<file path="src/rtl/alu_arbiter.sv">
// alu_arbiter
//
// Purpose:
//   Shares one external, single-cycle-latency ALU between two requesters.
//   Each requester may have at most one operation in flight plus one
//   buffered result.  Conflicts are resolved round-robin by default.
//   Results are steered back to the issuing requester using a
//   one-cycle in-flight tag.
//
// Configuration:
//   ALU_ARB_FIXED_PRIO_EN  When defined, requester 0 wins every conflict
//                          and the round-robin pointer is removed.
//
// Parameters:
//   XLEN          operand/result width (only 32 is supported)
//
// Ports:
//   clk           sole clock, rising edge
//   rst           synchronous active-high reset
//   reqN_valid    requester N presents an operation (N = 0,1)
//   reqN_ready    requester N's operation is accepted this cycle
//   reqN_funct3   requester N operation select
//   reqN_funct7   requester N operation modifier
//   reqN_opd1/2   requester N operands
//   rspN_valid    result for requester N is held in its response slot
//   rspN_ready    requester N consumes its result this cycle
//   rspN_rslt     result for requester N
//   alu_funct3/7  fields driven to the shared ALU
//   alu_opd1/2    operands driven to the shared ALU
//   alu_rslt      ALU result, valid one cycle after its operands
module alu_arbiter #(
  parameter int XLEN = 32
) (
  input  logic            clk,
  input  logic            rst,

  input  logic            req0_valid,
  output logic            req0_ready,
  input  logic [2:0]      req0_funct3,
  input  logic [6:0]      req0_funct7,
  input  logic [XLEN-1:0] req0_opd1,
  input  logic [XLEN-1:0] req0_opd2,
  output logic            rsp0_valid,
  input  logic            rsp0_ready,
  output logic [XLEN-1:0] rsp0_rslt,

  input  logic            req1_valid,
  output logic            req1_ready,
  input  logic [2:0]      req1_funct3,
  input  logic [6:0]      req1_funct7,
  input  logic [XLEN-1:0] req1_opd1,
  input  logic [XLEN-1:0] req1_opd2,
  output logic            rsp1_valid,
  input  logic            rsp1_ready,
  output logic [XLEN-1:0] rsp1_rslt,

  output logic [2:0]      alu_funct3,
  output logic [6:0]      alu_funct7,
  output logic [XLEN-1:0] alu_opd1,
  output logic [XLEN-1:0] alu_opd2,
  input  logic [XLEN-1:0] alu_rslt
);

  logic inflight0;
  logic inflight1;
  logic elig0;
  logic elig1;
  logic grant0;
  logic grant1;

`ifndef ALU_ARB_FIXED_PRIO_EN
  // Round-robin pointer: names the requester that wins the next conflict.
  logic prio;
`endif

  // A requester is eligible only when nothing of its own is in flight and
  // its response slot is free or being emptied this cycle, so a result
  // arriving next cycle always has somewhere to land.  Reset masks all
  // eligibility so no request is accepted while rst is high.
  always_comb begin
    elig0 = req0_valid && !inflight0 && (!rsp0_valid || rsp0_ready) && !rst;
    elig1 = req1_valid && !inflight1 && (!rsp1_valid || rsp1_ready) && !rst;
`ifdef ALU_ARB_FIXED_PRIO_EN
    grant0 = elig0;
    grant1 = elig1 && !elig0;
`else
    grant0 = elig0 && (!elig1 || !prio);
    grant1 = elig1 && (!elig0 || prio);
`endif
  end

  assign req0_ready = grant0;
  assign req1_ready = grant1;

  // Requester 0's fields are the default path to the ALU; its result is
  // simply dropped when no in-flight tag is set the following cycle.
  always_comb begin
    if (grant1) begin
      alu_funct3 = req1_funct3;
      alu_funct7 = req1_funct7;
      alu_opd1   = req1_opd1;
      alu_opd2   = req1_opd2;
    end else begin
      alu_funct3 = req0_funct3;
      alu_funct7 = req0_funct7;
      alu_opd1   = req0_opd1;
      alu_opd2   = req0_opd2;
    end
  end

  // In-flight tags last exactly one cycle, matching the ALU latency.  A
  // capture takes precedence over a consume on the same edge so the slot
  // stays valid with the fresh result.
  always_ff @(posedge clk) begin
    if (rst) begin
      inflight0  <= 1'b0;
      inflight1  <= 1'b0;
      rsp0_valid <= 1'b0;
      rsp1_valid <= 1'b0;
      rsp0_rslt  <= '0;
      rsp1_rslt  <= '0;
    end else begin
      inflight0 <= grant0;
      inflight1 <= grant1;

      if (inflight0) begin
        rsp0_rslt  <= alu_rslt;
        rsp0_valid <= 1'b1;
      end else if (rsp0_valid && rsp0_ready) begin
        rsp0_valid <= 1'b0;
      end

      if (inflight1) begin
        rsp1_rslt  <= alu_rslt;
        rsp1_valid <= 1'b1;
      end else if (rsp1_valid && rsp1_ready) begin
        rsp1_valid <= 1'b0;
      end
    end
  end

`ifndef ALU_ARB_FIXED_PRIO_EN
  // After a grant the other requester gets priority; otherwise hold.
  always_ff @(posedge clk) begin
    if (rst) begin
      prio <= 1'b0;
    end else if (grant0) begin
      prio <= 1'b1;
    end else if (grant1) begin
      prio <= 1'b0;
    end
  end
`endif

endmodule

</file>
<file path="config.mk">
export PLATFORM = ihp-sg13g2
export DESIGN_NAME = alu_arbiter
export DESIGN_NICKNAME = d
export VERILOG_FILES = /design/src/rtl/alu_arbiter.sv
export SDC_FILE = /design/constraint.sdc
export NUM_CORES = 1
export LEC_CHECK = 0
export ABC_AREA = 1
export BUFFER_PORTS_ARGS = -buffer_cell sg13g2_buf_2
export CORE_ASPECT_RATIO = 0.6
export CORE_MARGIN = 20
export CORE_UTILIZATION = 25
export CTS_BUF_LIST = sg13g2_buf_4
export DETAILED_ROUTE_END_ITERATION = 8
export GPL_ROUTABILITY_DRIVEN = 0
export GPL_TIMING_DRIVEN = 1
export PLACE_DENSITY = 0.52
export RECOVER_POWER = 100
export SYNTH_ARGS = -nofsm -noshare
export SYNTH_HDL_FRONTEND = slang
export SYNTH_SLANG_ARGS = --single-unit
</file>
<file path="constraint.sdc">
create_clock -name clk -period 0.99 [get_ports clk]
set_input_delay 0.0495 -clock clk [delete_from_list [all_inputs] [get_ports clk]]
set_output_delay 0.0495 -clock clk [all_outputs]
set_load 0.05 [all_outputs]
</file>
# Yosys cells after proc, flatten, opt, wreduce, memory -nomap -nowiden
# Index checks and enable logic that the tools add are counted.
# word_totals
reg_bits,69
latch_bits,0
ram_bits,0
mem_bits_ro,0
input_bits,186
output_inout_bits,142
mem_count,0
# classes
add_sub_neg,0
mul,0
n_div,0
magnitude_cmp,0
n_eq_ne,0
shift,0
mux,10
bitwise,0
n_reduce_logical,25
# op_table
cell,count
32-bit 2-to-1 mux,2
1-bit logical AND,10
1-bit logical NOT,8
7-bit 2-to-1 mux,1
1-bit 2-to-1 mux,6
2-bit nonzero test,3
1-bit logical OR,4
3-bit 2-to-1 mux,1

# Logic depth before layout (Yosys ltp)
# Gate-level depths: netlist of the first run.
# depth
word_depth,9
depth_mapped,10
mapped_depth_nobuf,7

# Worst setup path after synthesis of the first run
# No wires, ideal clock.
# synth_path
kind,register to output
from,reg rsp1_valid
to,out alu_opd1[10]
arrival_time_ns,1.093
slack_ns,-0.152
stages_incl_launch_ff,10
cell_sequence,dfrbpq_1 > nand2_1 > nand2_2 > nor2b_1 > buf_2 > nand2_2 > buf_8 > buf_8 > nand2_1 > nand2_1
# synth_between
elab_chain_len,6
# synth_rtl
element,line_no,text
start: declaration,53,"output logic rsp1_valid,"
start signal: assignment,119,rsp1_valid <= 1'b0;
start signal: assignment,135,rsp1_valid <= 1'b1;
start signal: assignment,137,rsp1_valid <= 1'b0;
1-bit logical NOT,82,elig1 = req1_valid && !inflight1 && (!rsp1_valid || rsp1_ready) && !rst;
1-bit logical OR,82,
1-bit logical AND (2 in a row),82,
1-bit logical AND,88,grant1 = elig1 && (!elig0 || prio);
32-bit 2-to-1 mux,98,if (grant1) begin
end: declaration,59,"output logic [XLEN-1:0] alu_opd1,"
# No other way between the ends.

# Final worst setup path of the first run
# layout_path
from,reg inflight1
to,out alu_opd2[12]
# layout_between
elab_chain_len,6
# layout_rtl
element,line_no,text
start: declaration,65,logic inflight1;
start signal: assignment,124,inflight1 <= grant1;
1-bit logical NOT,82,
1-bit logical AND (3 in a row),82,
1-bit logical AND,88,
32-bit 2-to-1 mux,98,
end: declaration,60,"output logic [XLEN-1:0] alu_opd2,"
# No other way between the ends.

==> results of run 1 <==
==> tightest hold or removal path, delay by kind of cell <==
| family | cells | cell delay, ps |
|---|---|---|
| AO/OA/AOI/OAI | 1 | 50 |
| AND/OR/NAND/NOR | 1 | 50 |
| buffers and inverters | 3 | 170 |
==> layer usage <==
layer	GRT usage	vias to the layer above	wire (microns)
Metal4	0	0	290
Metal3	0.123	47	10900
Metal1	-	2717	-
Metal5	0	-	0
Metal2	0.214	2323	17200
==> final cells by class <==
cell class | count | area, sq um
Multi-Input combinational cell | 366 | 3430
Sequential cell | 69 | 3390
Tie cell | 69 | 501
Timing Repair Buffer | 460 | 5680
Clock inverter | 15 | 81.6
Fill cell | 1681 | 13600
Inverter | 42 | 230
Clock buffer | 17 | 247
==> what timing repair did <==
item                                   4_1_cts  5_1_grt
setup endpoints to repair                  119      122
endpoints found under the hold margin       66        0
gates resized for setup                    189       44
pin swaps                                    8       10
setup buffers                                4        3
hold buffers                                33        0
==> cells by family after synthesis <==
kind of cell | after synthesis
AND/OR/NAND/NOR | 235
AO/OA/AOI/OAI | 131
buffers and inverters | 91
flip-flops | 69
other | 1
==> flip-flops by register name, indices dropped and copies added, names as in the netlist <==
register and flops:
rsp0_rslt 32, rsp1_rslt 32, inflight0 1, inflight1 1, prio 1, rsp0_valid 1, rsp1_valid 1
==> cell usage after synthesis, drive strengths merged <==
| library cell | n |
|---|---|
| nor2 | 4 |
| o21ai | 65 |
| nand3 | 75 |
| tiehi | 1 |
| a21oi | 66 |
| nor2b | 2 |
| nand2 | 154 |
| inv | 42 |
| buf | 49 |
| dfrbpq | 69 |
==> metrics by stage <==
stage | hold WS (ps) | setup TNS, ps
3_5_place_dp | 236 | -7290
6_report | 56.4 | -20630
4_1_cts | 52.3 | -21930
3_3_place_gp | 237 | -7260
5_1_grt | 36.1 | -32610
2_1_floorplan | 102 | 0
==> final timing paths <==
path / to / slack, ps / depth (start not counted)
setup / recovery: alu_opd2[12] / -290 / 10
hold / removal: rsp1_valid / 60 / 5
setup reg to reg: rsp1_rslt[4] / -90 / 5
hold reg to reg: rsp0_rslt[19] / 320 / 2
==> power groups by stage <==
stage / registers, W / clock network [W] / logic [W]
5_1_grt: 0.00409 / 0.00154 / 0.00295
4_1_cts: 0.00408 / 0.00142 / 0.00274
3_5_place_dp: 0.00413 / 0 / 0.00220
6_report: 0.00408 / 0.00137 / 0.00279
2_1_floorplan: 0.00442 / 0 / 0.00105
3_3_place_gp: 0.00413 / 0 / 0.00220
==> impl_results.md, run 1 <==
* Leading cell type in the layout, fill and taps excluded: buf_2
* Number of global-route vias before repair at 5,460
* Via count of the routed design at 5,087
* Worst-path maximum fanout at 7
* Post-Synthesis Mean Instance Area at 13.6 sq um
* Proportion of synthesized area in mux cells at 0
* Final period utilization at 1.30
* Wire length of the first global-routing pass at 39.8 mm
* Area growth syn-to-layout at 89.3%
* Outcome: complete, but fails checks
* Cell taking the most area after synthesis: dfrbpq_1
* Via density at 4.90
* Final hold vios at 0
* Worst vdd ir at 14.4 mV
* Starting Density at 0.263
* Antenna cell count at 0
* Maximum single-stage delay on the critical path at 190 ps
* Total power at 0.00823 W
* Maximum number of pins on one net before global-route repair at 17
* CTS clk-pin slew, worst paths at 40 ps
* Post-route worst setup slack at -294 ps
* Combinational power share at 0.339
* Tap cell count at 0
* CTS tree: built
* Top-Level Pins at 328
* Most used cells in the layout excluding fill and tap cells: 200 x buf_2, 119 x buf_1, 104 x nand2_2
* Row count at 33
* Number of clock buffers inserted by TritonCTS at 17
* Number of clock sinks seen by CTS at 69
* Port Buf Inserts at 327
* Aggregate routed wire length at 28.4 mm
* Largest delay contributor family on the critical path: buffers and inverters
* Worst Min Path Start: rsp1_ready
* Post-route non-filler standard cell count at 1,038
* Peak clock frequency supported by timing at 0.779 GHz
* Number of placed cells counting well taps at 967
* Required time at the worst-slack endpoint at 940 ps
* Number of max-slew violations in the final report at 0
* Number of setup violations in the final report at 95
* Maximum capacitance violations at 0
* Number of distinct standard cells referenced by the synthesized netlist at 15
* Level count of the clock H-tree at 4
* Unrepaired setup endpoints after global routing: true
* Crit path launch: inflight1
* Setup crit end kind: output pin
* Seq pwr share at 0.495
* Combinational family with the most area after synthesis: simple AND/OR/NAND/NOR gates
* Post-route ant nets at 0
* Crit Path Category: reg -> out
* Clock insertion delay at the later pin of the skew report at 290 ps
* Wire length per cell after detailed routing at 27.3 microns
* Area enclosed by the die boundary at 44,200 sq um
* Detailed-placement wirelength estimate at 23.8 mm
* Die outline width at 258 microns
* Worst min-delay path class: in -> reg
* CP startpoint kind: register
* Portion of the post-synthesis area used by sequential elements at 0.472
* Share of post-route cells with drive strength above 1 at 0.422
* Instance area at placement at 11,300 sq um
* Simple logic cell fraction of the synthesized area at 0.259
* Clock Power Share at 0.166
* Areal power density over the cells at 607 nW/um^2
* Aggregate global routing overflow at 0
* Die Height at 171 microns
* Slew of the pin with the lowest slew margin at 262 ps
* Ranking of synthesized cells by area: dfrbpq_1 47%, nand2_1 15%, nand3_1 9.5%
* Internal portion of total power at 0.00590 W
* Leakage power summed over all cells at 959 nW
* Worst path slowest cell: dfrbpq_2
* Number of nets at the end of the flow at 1,211
* Antenna violations before repair at 0
* Pins over their fanout limit at 1
* Data arrival time of the worst path at 1230 ps
* Area of the placeable core at 27,200 sq um
* Reg-to-Reg Start: inflight1
* Detailed-route DRC error count at 0
* Count of synthesis-stage warnings from yosys at 1
* Clock period minus final worst setup slack at 1280 ps
* Global-route usage over all layers at 0.0818
* Root buf cell: buf_4
* Final std cell area, no fill at 13,600 sq um
* Failing checks: fanout limit, setup timing
* XOR/XNOR share of the synthesized area at 0
* Worst slew slack as a fraction of its limit at 0.895
* Worst slack at placement at -117 ps
* Sum of buffers and inverters on the critical path at 4
* Crit path top cell by count: nand2_2
* Iteration-0 DRC Markers at 257
* Critical-path cell list: nor2_2 > nand2_2 > nor2b_2 > buf_8 > nand2_2 > buf_4 > buf_2 > nand2_1 > nand2_2 > buf_8
* Worst clock skew at 11.4 ps
* Total of flip-flops plus latches after synthesis at 69
* Fraction of post-synthesis cell area in the top cell type by area at 0.472
* Post-synthesis instance area at 7160 sq um
* Gate Count Post-Synth at 527
* Util after Layout at 0.499
* Switching part of the total power at 0.284
* Length of the first detailed-routing pass in iterations at 4
* Buffers from clock root to sink, at most at 2
* Switching power total at 0.00234 W
* Synthesized-area fraction occupied by ao, oa, aoi and oai cells at 0.166
Power figures use the tool's default switching activity.
==> inputs of run 2 (changes only) <==
--- a/config.mk
+++ b/config.mk
@@ -14,7 +14,7 @@
 export DETAILED_ROUTE_END_ITERATION = 8
 export GPL_ROUTABILITY_DRIVEN = 0
 export GPL_TIMING_DRIVEN = 1
-export PLACE_DENSITY = 0.52
+export PLACE_DENSITY = 0.58
 export RECOVER_POWER = 100
 export SYNTH_ARGS = -nofsm -noshare
 export SYNTH_HDL_FRONTEND = slang
==> run 2 against run 1 <==
Compared with the run above: largest power group unchanged; register-to-register slack better by 100 ps; the flow still finishes with violations (fanout limit, setup timing); utilization up 1.7 points; critical path depth unchanged.
==> impl_results.md, run 2 (synthesis results as in run 1) <==
* Outcome: complete, but fails checks
* Failing checks: fanout limit, setup timing
* Share of post-route cells with drive strength above 1 at 0.444 (+0.0225)
* Worst min-delay path class: in -> reg
* Leading cell type in the layout, fill and taps excluded: buf_2
* Seq pwr share at 0.487 (-0.008)
* Crit Path Category: reg -> out
* Worst-path maximum fanout at 3 (-4)
* Iteration-0 DRC Markers at 199 (-23%)
* Detailed-routed wire length on Metal3 at 11.5 mm (+5.8%)
* Worst Min Path Start: rsp1_ready
* Aggregate global routing overflow at 0 (unchanged)
* Post-route ant nets at 0 (unchanged)
* Clock insertion delay at the later pin of the skew report at 280 ps (about the same)
* Antenna violations before repair at 0 (unchanged)
* Peak clock frequency supported by timing at 0.771 GHz (-0.98%)
* CTS tree: built
* Wire length per cell after detailed routing at 29.0 microns (+6.0%)
* Metal2 wire length at 17.8 mm (+3.7%)
* Required time at the worst-slack endpoint at 940 ps (about the same)
* Detailed-placement wirelength estimate at 24.3 mm (+2.1%)
* Worst clock skew at 7.03 ps (-4.39 ps)
* Worst vdd ir at 14.0 mV (-2.7%)
* Maximum capacitance violations at 0 (unchanged)
* Die outline width at 258 microns (unchanged)
* Post-route non-filler standard cell count at 1,035 (-0.29%)
* Number of clock sinks seen by CTS at 69 (unchanged)
* Area of the placeable core at 27,200 sq um (unchanged)
* Worst slew slack as a fraction of its limit at 0.894 (-0.00126)
* Aggregate routed wire length at 30.0 mm (+5.7%)
* Switching part of the total power at 0.284 (about the same)
* Combinational power share at 0.351 (+0.012)
* Maximum number of pins on one net before global-route repair at 17 (unchanged)
* Top-Level Pins at 328 (unchanged)
* Clock Power Share at 0.162 (-0.004)
* Crit path launch: rsp1_valid
* Via count of the routed design at 5,144 (+1.1%)
* Clock period minus final worst setup slack at 1300 ps (+12.7 ps)
* Port Buf Inserts at 327 (unchanged)
* Tap cell count at 0 (unchanged)
* Wire length of the first global-routing pass at 41.8 mm (+4.9%)
* Most used cells in the layout excluding fill and tap cells: 203 x buf_2, 111 x nand2_2, 105 x buf_8
* Antenna cell count at 0 (unchanged)
* Pins over their fanout limit at 1 (unchanged)
* Area enclosed by the die boundary at 44,200 sq um (unchanged)
* CTS clk-pin slew, worst paths at 50 ps (about the same)
* Length of the first detailed-routing pass in iterations at 4 (unchanged)
* Number of clock buffers inserted by TritonCTS at 17 (unchanged)
* Largest regs: rsp0_rslt x32, rsp1_rslt x32
* Final hold vios at 0 (unchanged)
* Unrepaired setup endpoints after global routing: true
* Detailed-route DRC error count at 0 (unchanged)
* Setup crit end kind: output pin
* Number of placed cells counting well taps at 967 (unchanged)
* Reg-to-Reg Start: inflight1
* Starting Density at 0.263 (unchanged)
* Slew of the pin with the lowest slew margin at 266 ps (+3.15 ps)
* Die Height at 171 microns (unchanged)
* Data arrival time of the worst path at 1250 ps (+20 ps)
* Global-route usage over all layers at 0.0859 (+0.00410)
* CP startpoint kind: register
* Via density at 4.97 (+1.4%)
* Leakage power summed over all cells at 954 nW (-0.60%)
* Fill cell total of the finished layout at 1,614 (-4.0%)
* Number of nets at the end of the flow at 1,212 (+0.083%)
* Row count at 33 (unchanged)
* Areal power density over the cells at 597 nW/um^2 (-1.6%)
* Area growth syn-to-layout at 95.9%
* Internal portion of total power at 0.00600 W (+1.8%)
* Switching power total at 0.00238 W (+1.8%)
* Number of global-route vias before repair at 5,545 (+1.6%)
* Buffers from clock root to sink, at most at 2 (unchanged)
* Number of max-slew violations in the final report at 0 (unchanged)
* Total power at 0.00838 W (+1.8%)
* Post-route worst setup slack at -306 ps (-12.7 ps)
* Level count of the clock H-tree at 4 (unchanged)
* Root buf cell: buf_4
* Number of setup violations in the final report at 76 (-20%)
* Worst slack at placement at -182 ps (-64.9 ps)
* Wire length on Metal4 at 650 microns (+120%)
* Final period utilization at 1.31 (+0.0128)
-- run 2: cell count changes in the layout (fill, tap and decap cells not counted) --
cell	previous run	this run
buf_16	2	10
buf_2	200	203
nand2_1	50	43
buf_4	31	23
dfrbpq_1	65	66
nand2_2	104	111
buf_1	119	104
dfrbpq_2	4	3
inv_1	56	52
buf_8	92	105
-- run 2: final timing paths --
path	endpoint	slack (ps)	depth (start not counted)
worst min-delay path	rsp1_valid	40	5
worst max-delay path	alu_opd2[10]	-310	10
worst max register to register	rsp1_rslt[2]	10	5
worst min register to register	rsp1_rslt[22]	320	2
-- run 2: layout make-up --
class / instances / area, sq um / area share
tie: 69 / 501 / 0.0357
timing repair buffer: 461 / 6150 / 0.439
inverter: 42 / 230 / 0.0164
sequential: 69 / 3390 / 0.241
clock inverter: 11 / 59.9 / 0.00427
multi-input combinational: 366 / 3450 / 0.246
clock buffer: 17 / 247 / 0.0176
-- run 2: metal layers --
| metal | up-vias | GRT usage | part of all wire |
|---|---|---|---|
| Metal1 | 2717 | - | - |
| Metal2 | 2334 | 0.224 | 0.59 |
| Metal3 | 93 | 0.129 | 0.38 |
| Metal4 | 0 | 0.00140 | 0.022 |
| Metal5 | - | 0 | 0 |
-- run 2: what timing repair did --
item / CTS / global route
endpoints found under the hold margin: 66 / 0
setup endpoints to repair: 94 / 124
setup buffers: 10 / 4
hold buffers: 33 / 0
pin swaps: 26 / 18
gates resized for setup: 194 / 80
-- run 2: worst max-delay path, cell delays in order (launching register included) --
cell and delay [ps]:
dfrbpq_2 190, nand2_2 40, nand2_2 60, nor2b_2 100
nand2_2 80, buf_4 100, buf_8 80, buf_1 90
nand2_1 50, nand2_2 60, buf_8 100
-- run 2: power groups by stage --
stage | clock [W] | sequential [W] | combinational (W)
after floorplan | 0 | 0.00442 | 0.00105
after global placement | 0 | 0.00412 | 0.00223
after detailed placement | 0 | 0.00413 | 0.00223
after CTS | 0.00141 | 0.00408 | 0.00284
after global routing | 0.00153 | 0.00409 | 0.00311
final | 0.00136 | 0.00408 | 0.00295
-- run 2: metrics by stage --
step	setup TNS [ps]	instance area, sq um	hold slack, ps	utilization
finish	-20110	14000	42.5	0.516
CTS	-20900	13700	32.2	0.503
floorplan	0	7910	102	-
global route	-30240	14000	23.3	0.516
global placement	-7260	11400	236	0.420
detailed placement	-11670	11400	239	0.420
==> inputs of run 3 (changes only) <==
--- a/config.mk
+++ b/config.mk
@@ -9,12 +9,12 @@
 export BUFFER_PORTS_ARGS = -buffer_cell sg13g2_buf_2
 export CORE_ASPECT_RATIO = 0.6
 export CORE_MARGIN = 20
-export CORE_UTILIZATION = 25
+export CORE_UTILIZATION = 44
 export CTS_BUF_LIST = sg13g2_buf_4
 export DETAILED_ROUTE_END_ITERATION = 8
 export GPL_ROUTABILITY_DRIVEN = 0
 export GPL_TIMING_DRIVEN = 1
-export PLACE_DENSITY = 0.58
+export PLACE_DENSITY = 0.9
 export RECOVER_POWER = 100
 export SYNTH_ARGS = -nofsm -noshare
 export SYNTH_HDL_FRONTEND = slang
==> run 3 against run 2 <==
Compared with the run above: the flow still finishes with violations (fanout limit, setup timing); fmax fell by 12%; wire length rose by 23%; first-iteration DRC count rose to 3.9 times the previous value; clock power rose by 5%; cell count rose by 1.3%; global-route usage rose by 5.5 points; critical endpoint is now alu_opd1[3].
==> impl_results.md, run 3 (synthesis results as in run 1) <==
* Metal2 wire length at 19.2 mm (+7.5%)
* Clock insertion delay at the later pin of the skew report at 300 ps (+20 ps)
* Peak clock frequency supported by timing at 0.682 GHz (-12%)
* Setup crit end kind: output pin
* Maximum number of pins on one net before global-route repair at 17 (unchanged)
* Number of placed cells counting well taps at 963 (-0.41%)
* Share of post-route cells with drive strength above 1 at 0.449 (+0.00498)
* Worst slack at placement at -238 ps (-56.1 ps)
* Maximum single-stage delay on the critical path at 210 ps (+20 ps)
* Wire length of the first global-routing pass at 44.1 mm (+5.5%)
* Worst path slowest cell: dfrbpq_1
* Row count at 25 (-24%)
* Worst-path maximum fanout at 8 (+5)
* Hold endpoint: rsp0_valid
* Area enclosed by the die boundary at 28,400 sq um (-36%)
* Unrepaired setup endpoints after global routing: true
* Number of clock sinks seen by CTS at 69 (unchanged)
* Data arrival time of the worst path at 1420 ps (+170 ps)
* Detailed-route DRC error count at 0 (unchanged)
* Crit Path Category: reg -> out
* Final period utilization at 1.48 (+0.171)
* Length of the first detailed-routing pass in iterations at 5 (+1)
* Antenna cell count at 0 (unchanged)
* Instance area at placement at 11,400 sq um (-0.21%)
* Reg-to-Reg Start: inflight1
* Leakage power summed over all cells at 277 nW (-71%)
* Outcome: complete, but fails checks
* Slew of the pin with the lowest slew margin at 263 ps (-2.06 ps)
* Top-Level Pins at 328 (unchanged)
* Detailed-routed wire length on Metal3 at 13.0 mm (+13%)
* Final std cell area, no fill at 14,100 sq um (+0.76%)
* Global-route usage over all layers at 0.140 (+0.0545)
* Die Height at 139 microns (-19%)
* Register-to-register setup slack at -170 ps (-180 ps)
* CP startpoint kind: register
* Final hold vios at 0 (unchanged)
* Number of global-route vias before repair at 5,554 (+0.16%)
* Endpoint of the worst-slack reg-to-reg timing path: rsp1_rslt[23]
* Via count of the routed design at 6,282 (+22%)
* Pins over their fanout limit at 1 (unchanged)
* Largest regs: rsp0_rslt x32, rsp1_rslt x32
* Post-route ant nets at 0 (unchanged)
* Level count of the clock H-tree at 4 (unchanged)
* CTS tree: built
* Aggregate routed wire length at 36.8 mm (+23%)
* Area growth syn-to-layout at 97.4%
* Number of clock buffers inserted by TritonCTS at 17 (unchanged)
* Wire length on Metal4 at 4.41 mm (+580%)
* Port Buf Inserts at 327 (unchanged)
* Fill cell total of the finished layout at 402 (-75%)
* Critical-path cell list: nor2_2 > nand3_1 > nand2_2 > buf_8 > buf_8 > nand2_1 > nand2_2 > buf_8
* Area of the placeable core at 15,500 sq um (-43%)
* Via density at 5.99 (+21%)
* Wire length per cell after detailed routing at 35.1 microns (+21%)
* Uppermost signal routing layer after detailed routing: Metal5
* Buffers from clock root to sink, at most at 2 (unchanged)
* Crit path top cell by count: buf_8
* Final hold slack at 116 ps (+73.7 ps)
* Die outline width at 205 microns (-21%)
* CTS clk-pin slew, worst paths at 50 ps (about the same)
* Post-route non-filler standard cell count at 1,048 (+1.3%)
* Iteration-0 DRC Markers at 786 (+290%)
* Worst slew slack as a fraction of its limit at 0.895 (about the same)
* Required time at the worst-slack endpoint at 940 ps (about the same)
* Worst min-delay path class: in -> reg
* Failing checks: fanout limit, setup timing
* Detailed-placement wirelength estimate at 22.9 mm (-6.1%)
* Tap cell count at 0 (unchanged)
* Post-route worst setup slack at -476 ps (-169 ps)
* Root buf cell: buf_4
* Hold depth at 5 (unchanged)
* Leading cell type in the layout, fill and taps excluded: buf_2
* Worst clock skew at 11.2 ps (+4.14 ps)
* Areal power density over the cells at 610 nW/um^2 (+2.1%)
* Most used cells in the layout excluding fill and tap cells: 204 x buf_2, 124 x nand2_2, 115 x buf_1
* Number of nets at the end of the flow at 1,221 (+0.74%)
* Antenna violations before repair at 0 (unchanged)
* Starting Density at 0.462 (+0.198)
* Worst Min Path Start: rsp0_ready
* Cell depth of the worst flop-to-flop path at 6 (+1)
* Clock period minus final worst setup slack at 1470 ps (+169 ps)
* Aggregate global routing overflow at 0 (unchanged)
* Number of max-slew violations in the final report at 0 (unchanged)
* Worst vdd ir at 12.0 mV (-14%)
* Maximum capacitance violations at 0 (unchanged)
* Number of setup violations in the final report at 106 (+39%)
[run 3: changes by cell type in the layout (fill, tap and decap cells not counted), sizes merged]
cell / change
inv: +4
buf: +9
[run 3: timing repair]
item / 4_1_cts / 5_1_grt
pin swaps: 45 / 36
setup endpoints to repair: 93 / 107
hold endpoints to repair: 66 / 0
gates resized for setup: 179 / 106
setup buffers: 6 / 15
hold buffers: 33 / 0
[run 3: worst max-delay path, delay by kind of cell (launching register included)]
| family | cells | cell delay [ps] |
|---|---|---|
| buffers and inverters | 3 | 330 |
| flip-flops | 1 | 210 |
| AND/OR/NAND/NOR | 5 | 570 |
[run 3: metrics by stage]
stage,util,total power (W),setup TNS [ps]
floorplan,-,0.00546,0
global placement,0.733,0.00630,-5620
detailed placement,0.734,0.00635,-6680
CTS,0.866,0.00821,-23210
global route,0.911,0.00887,-40640
finish,0.911,0.00862,-32900
[run 3: report_power, final]
part | internal, W | switching (W)
Sequential | 0.00401 | 0.0000775
Combinational | 0.00134 | 0.00176
Clock | 0.000671 | 0.000756
[run 3: routing by layer]
metal / vias up / track usage
Metal3: 533 / 0.188
Metal4: 14 / 0.00187
Metal1: 2743 / -
Metal5: - / 0
Metal2: 2992 / 0.397
[run 3: cell type report]
type,count,area [sq um],area share
inverters,42,241,0.0171
multi-input cells,366,3500,0.247
repair buffers,470,6180,0.437
clock inverters,15,81.6,0.00578
clock buffers,17,247,0.0175
tie cells,69,501,0.0354
flip-flops and latches,69,3390,0.240
[run 3: how the worst max path moves through the flow]
stage	startpoint	to	slack (ps)	depth (start not counted)
final	inflight0	alu_opd1[3]	-480	8
after global routing	inflight1	alu_opd1[3]	-540	10
after CTS	inflight0	alu_funct7[6]	-350	8
after detailed placement	inflight1	alu_funct7[6]	-240	10
after global placement	inflight0	alu_funct7[6]	-140	8
after floorplan	rsp1_valid	alu_funct7[6]	8	8
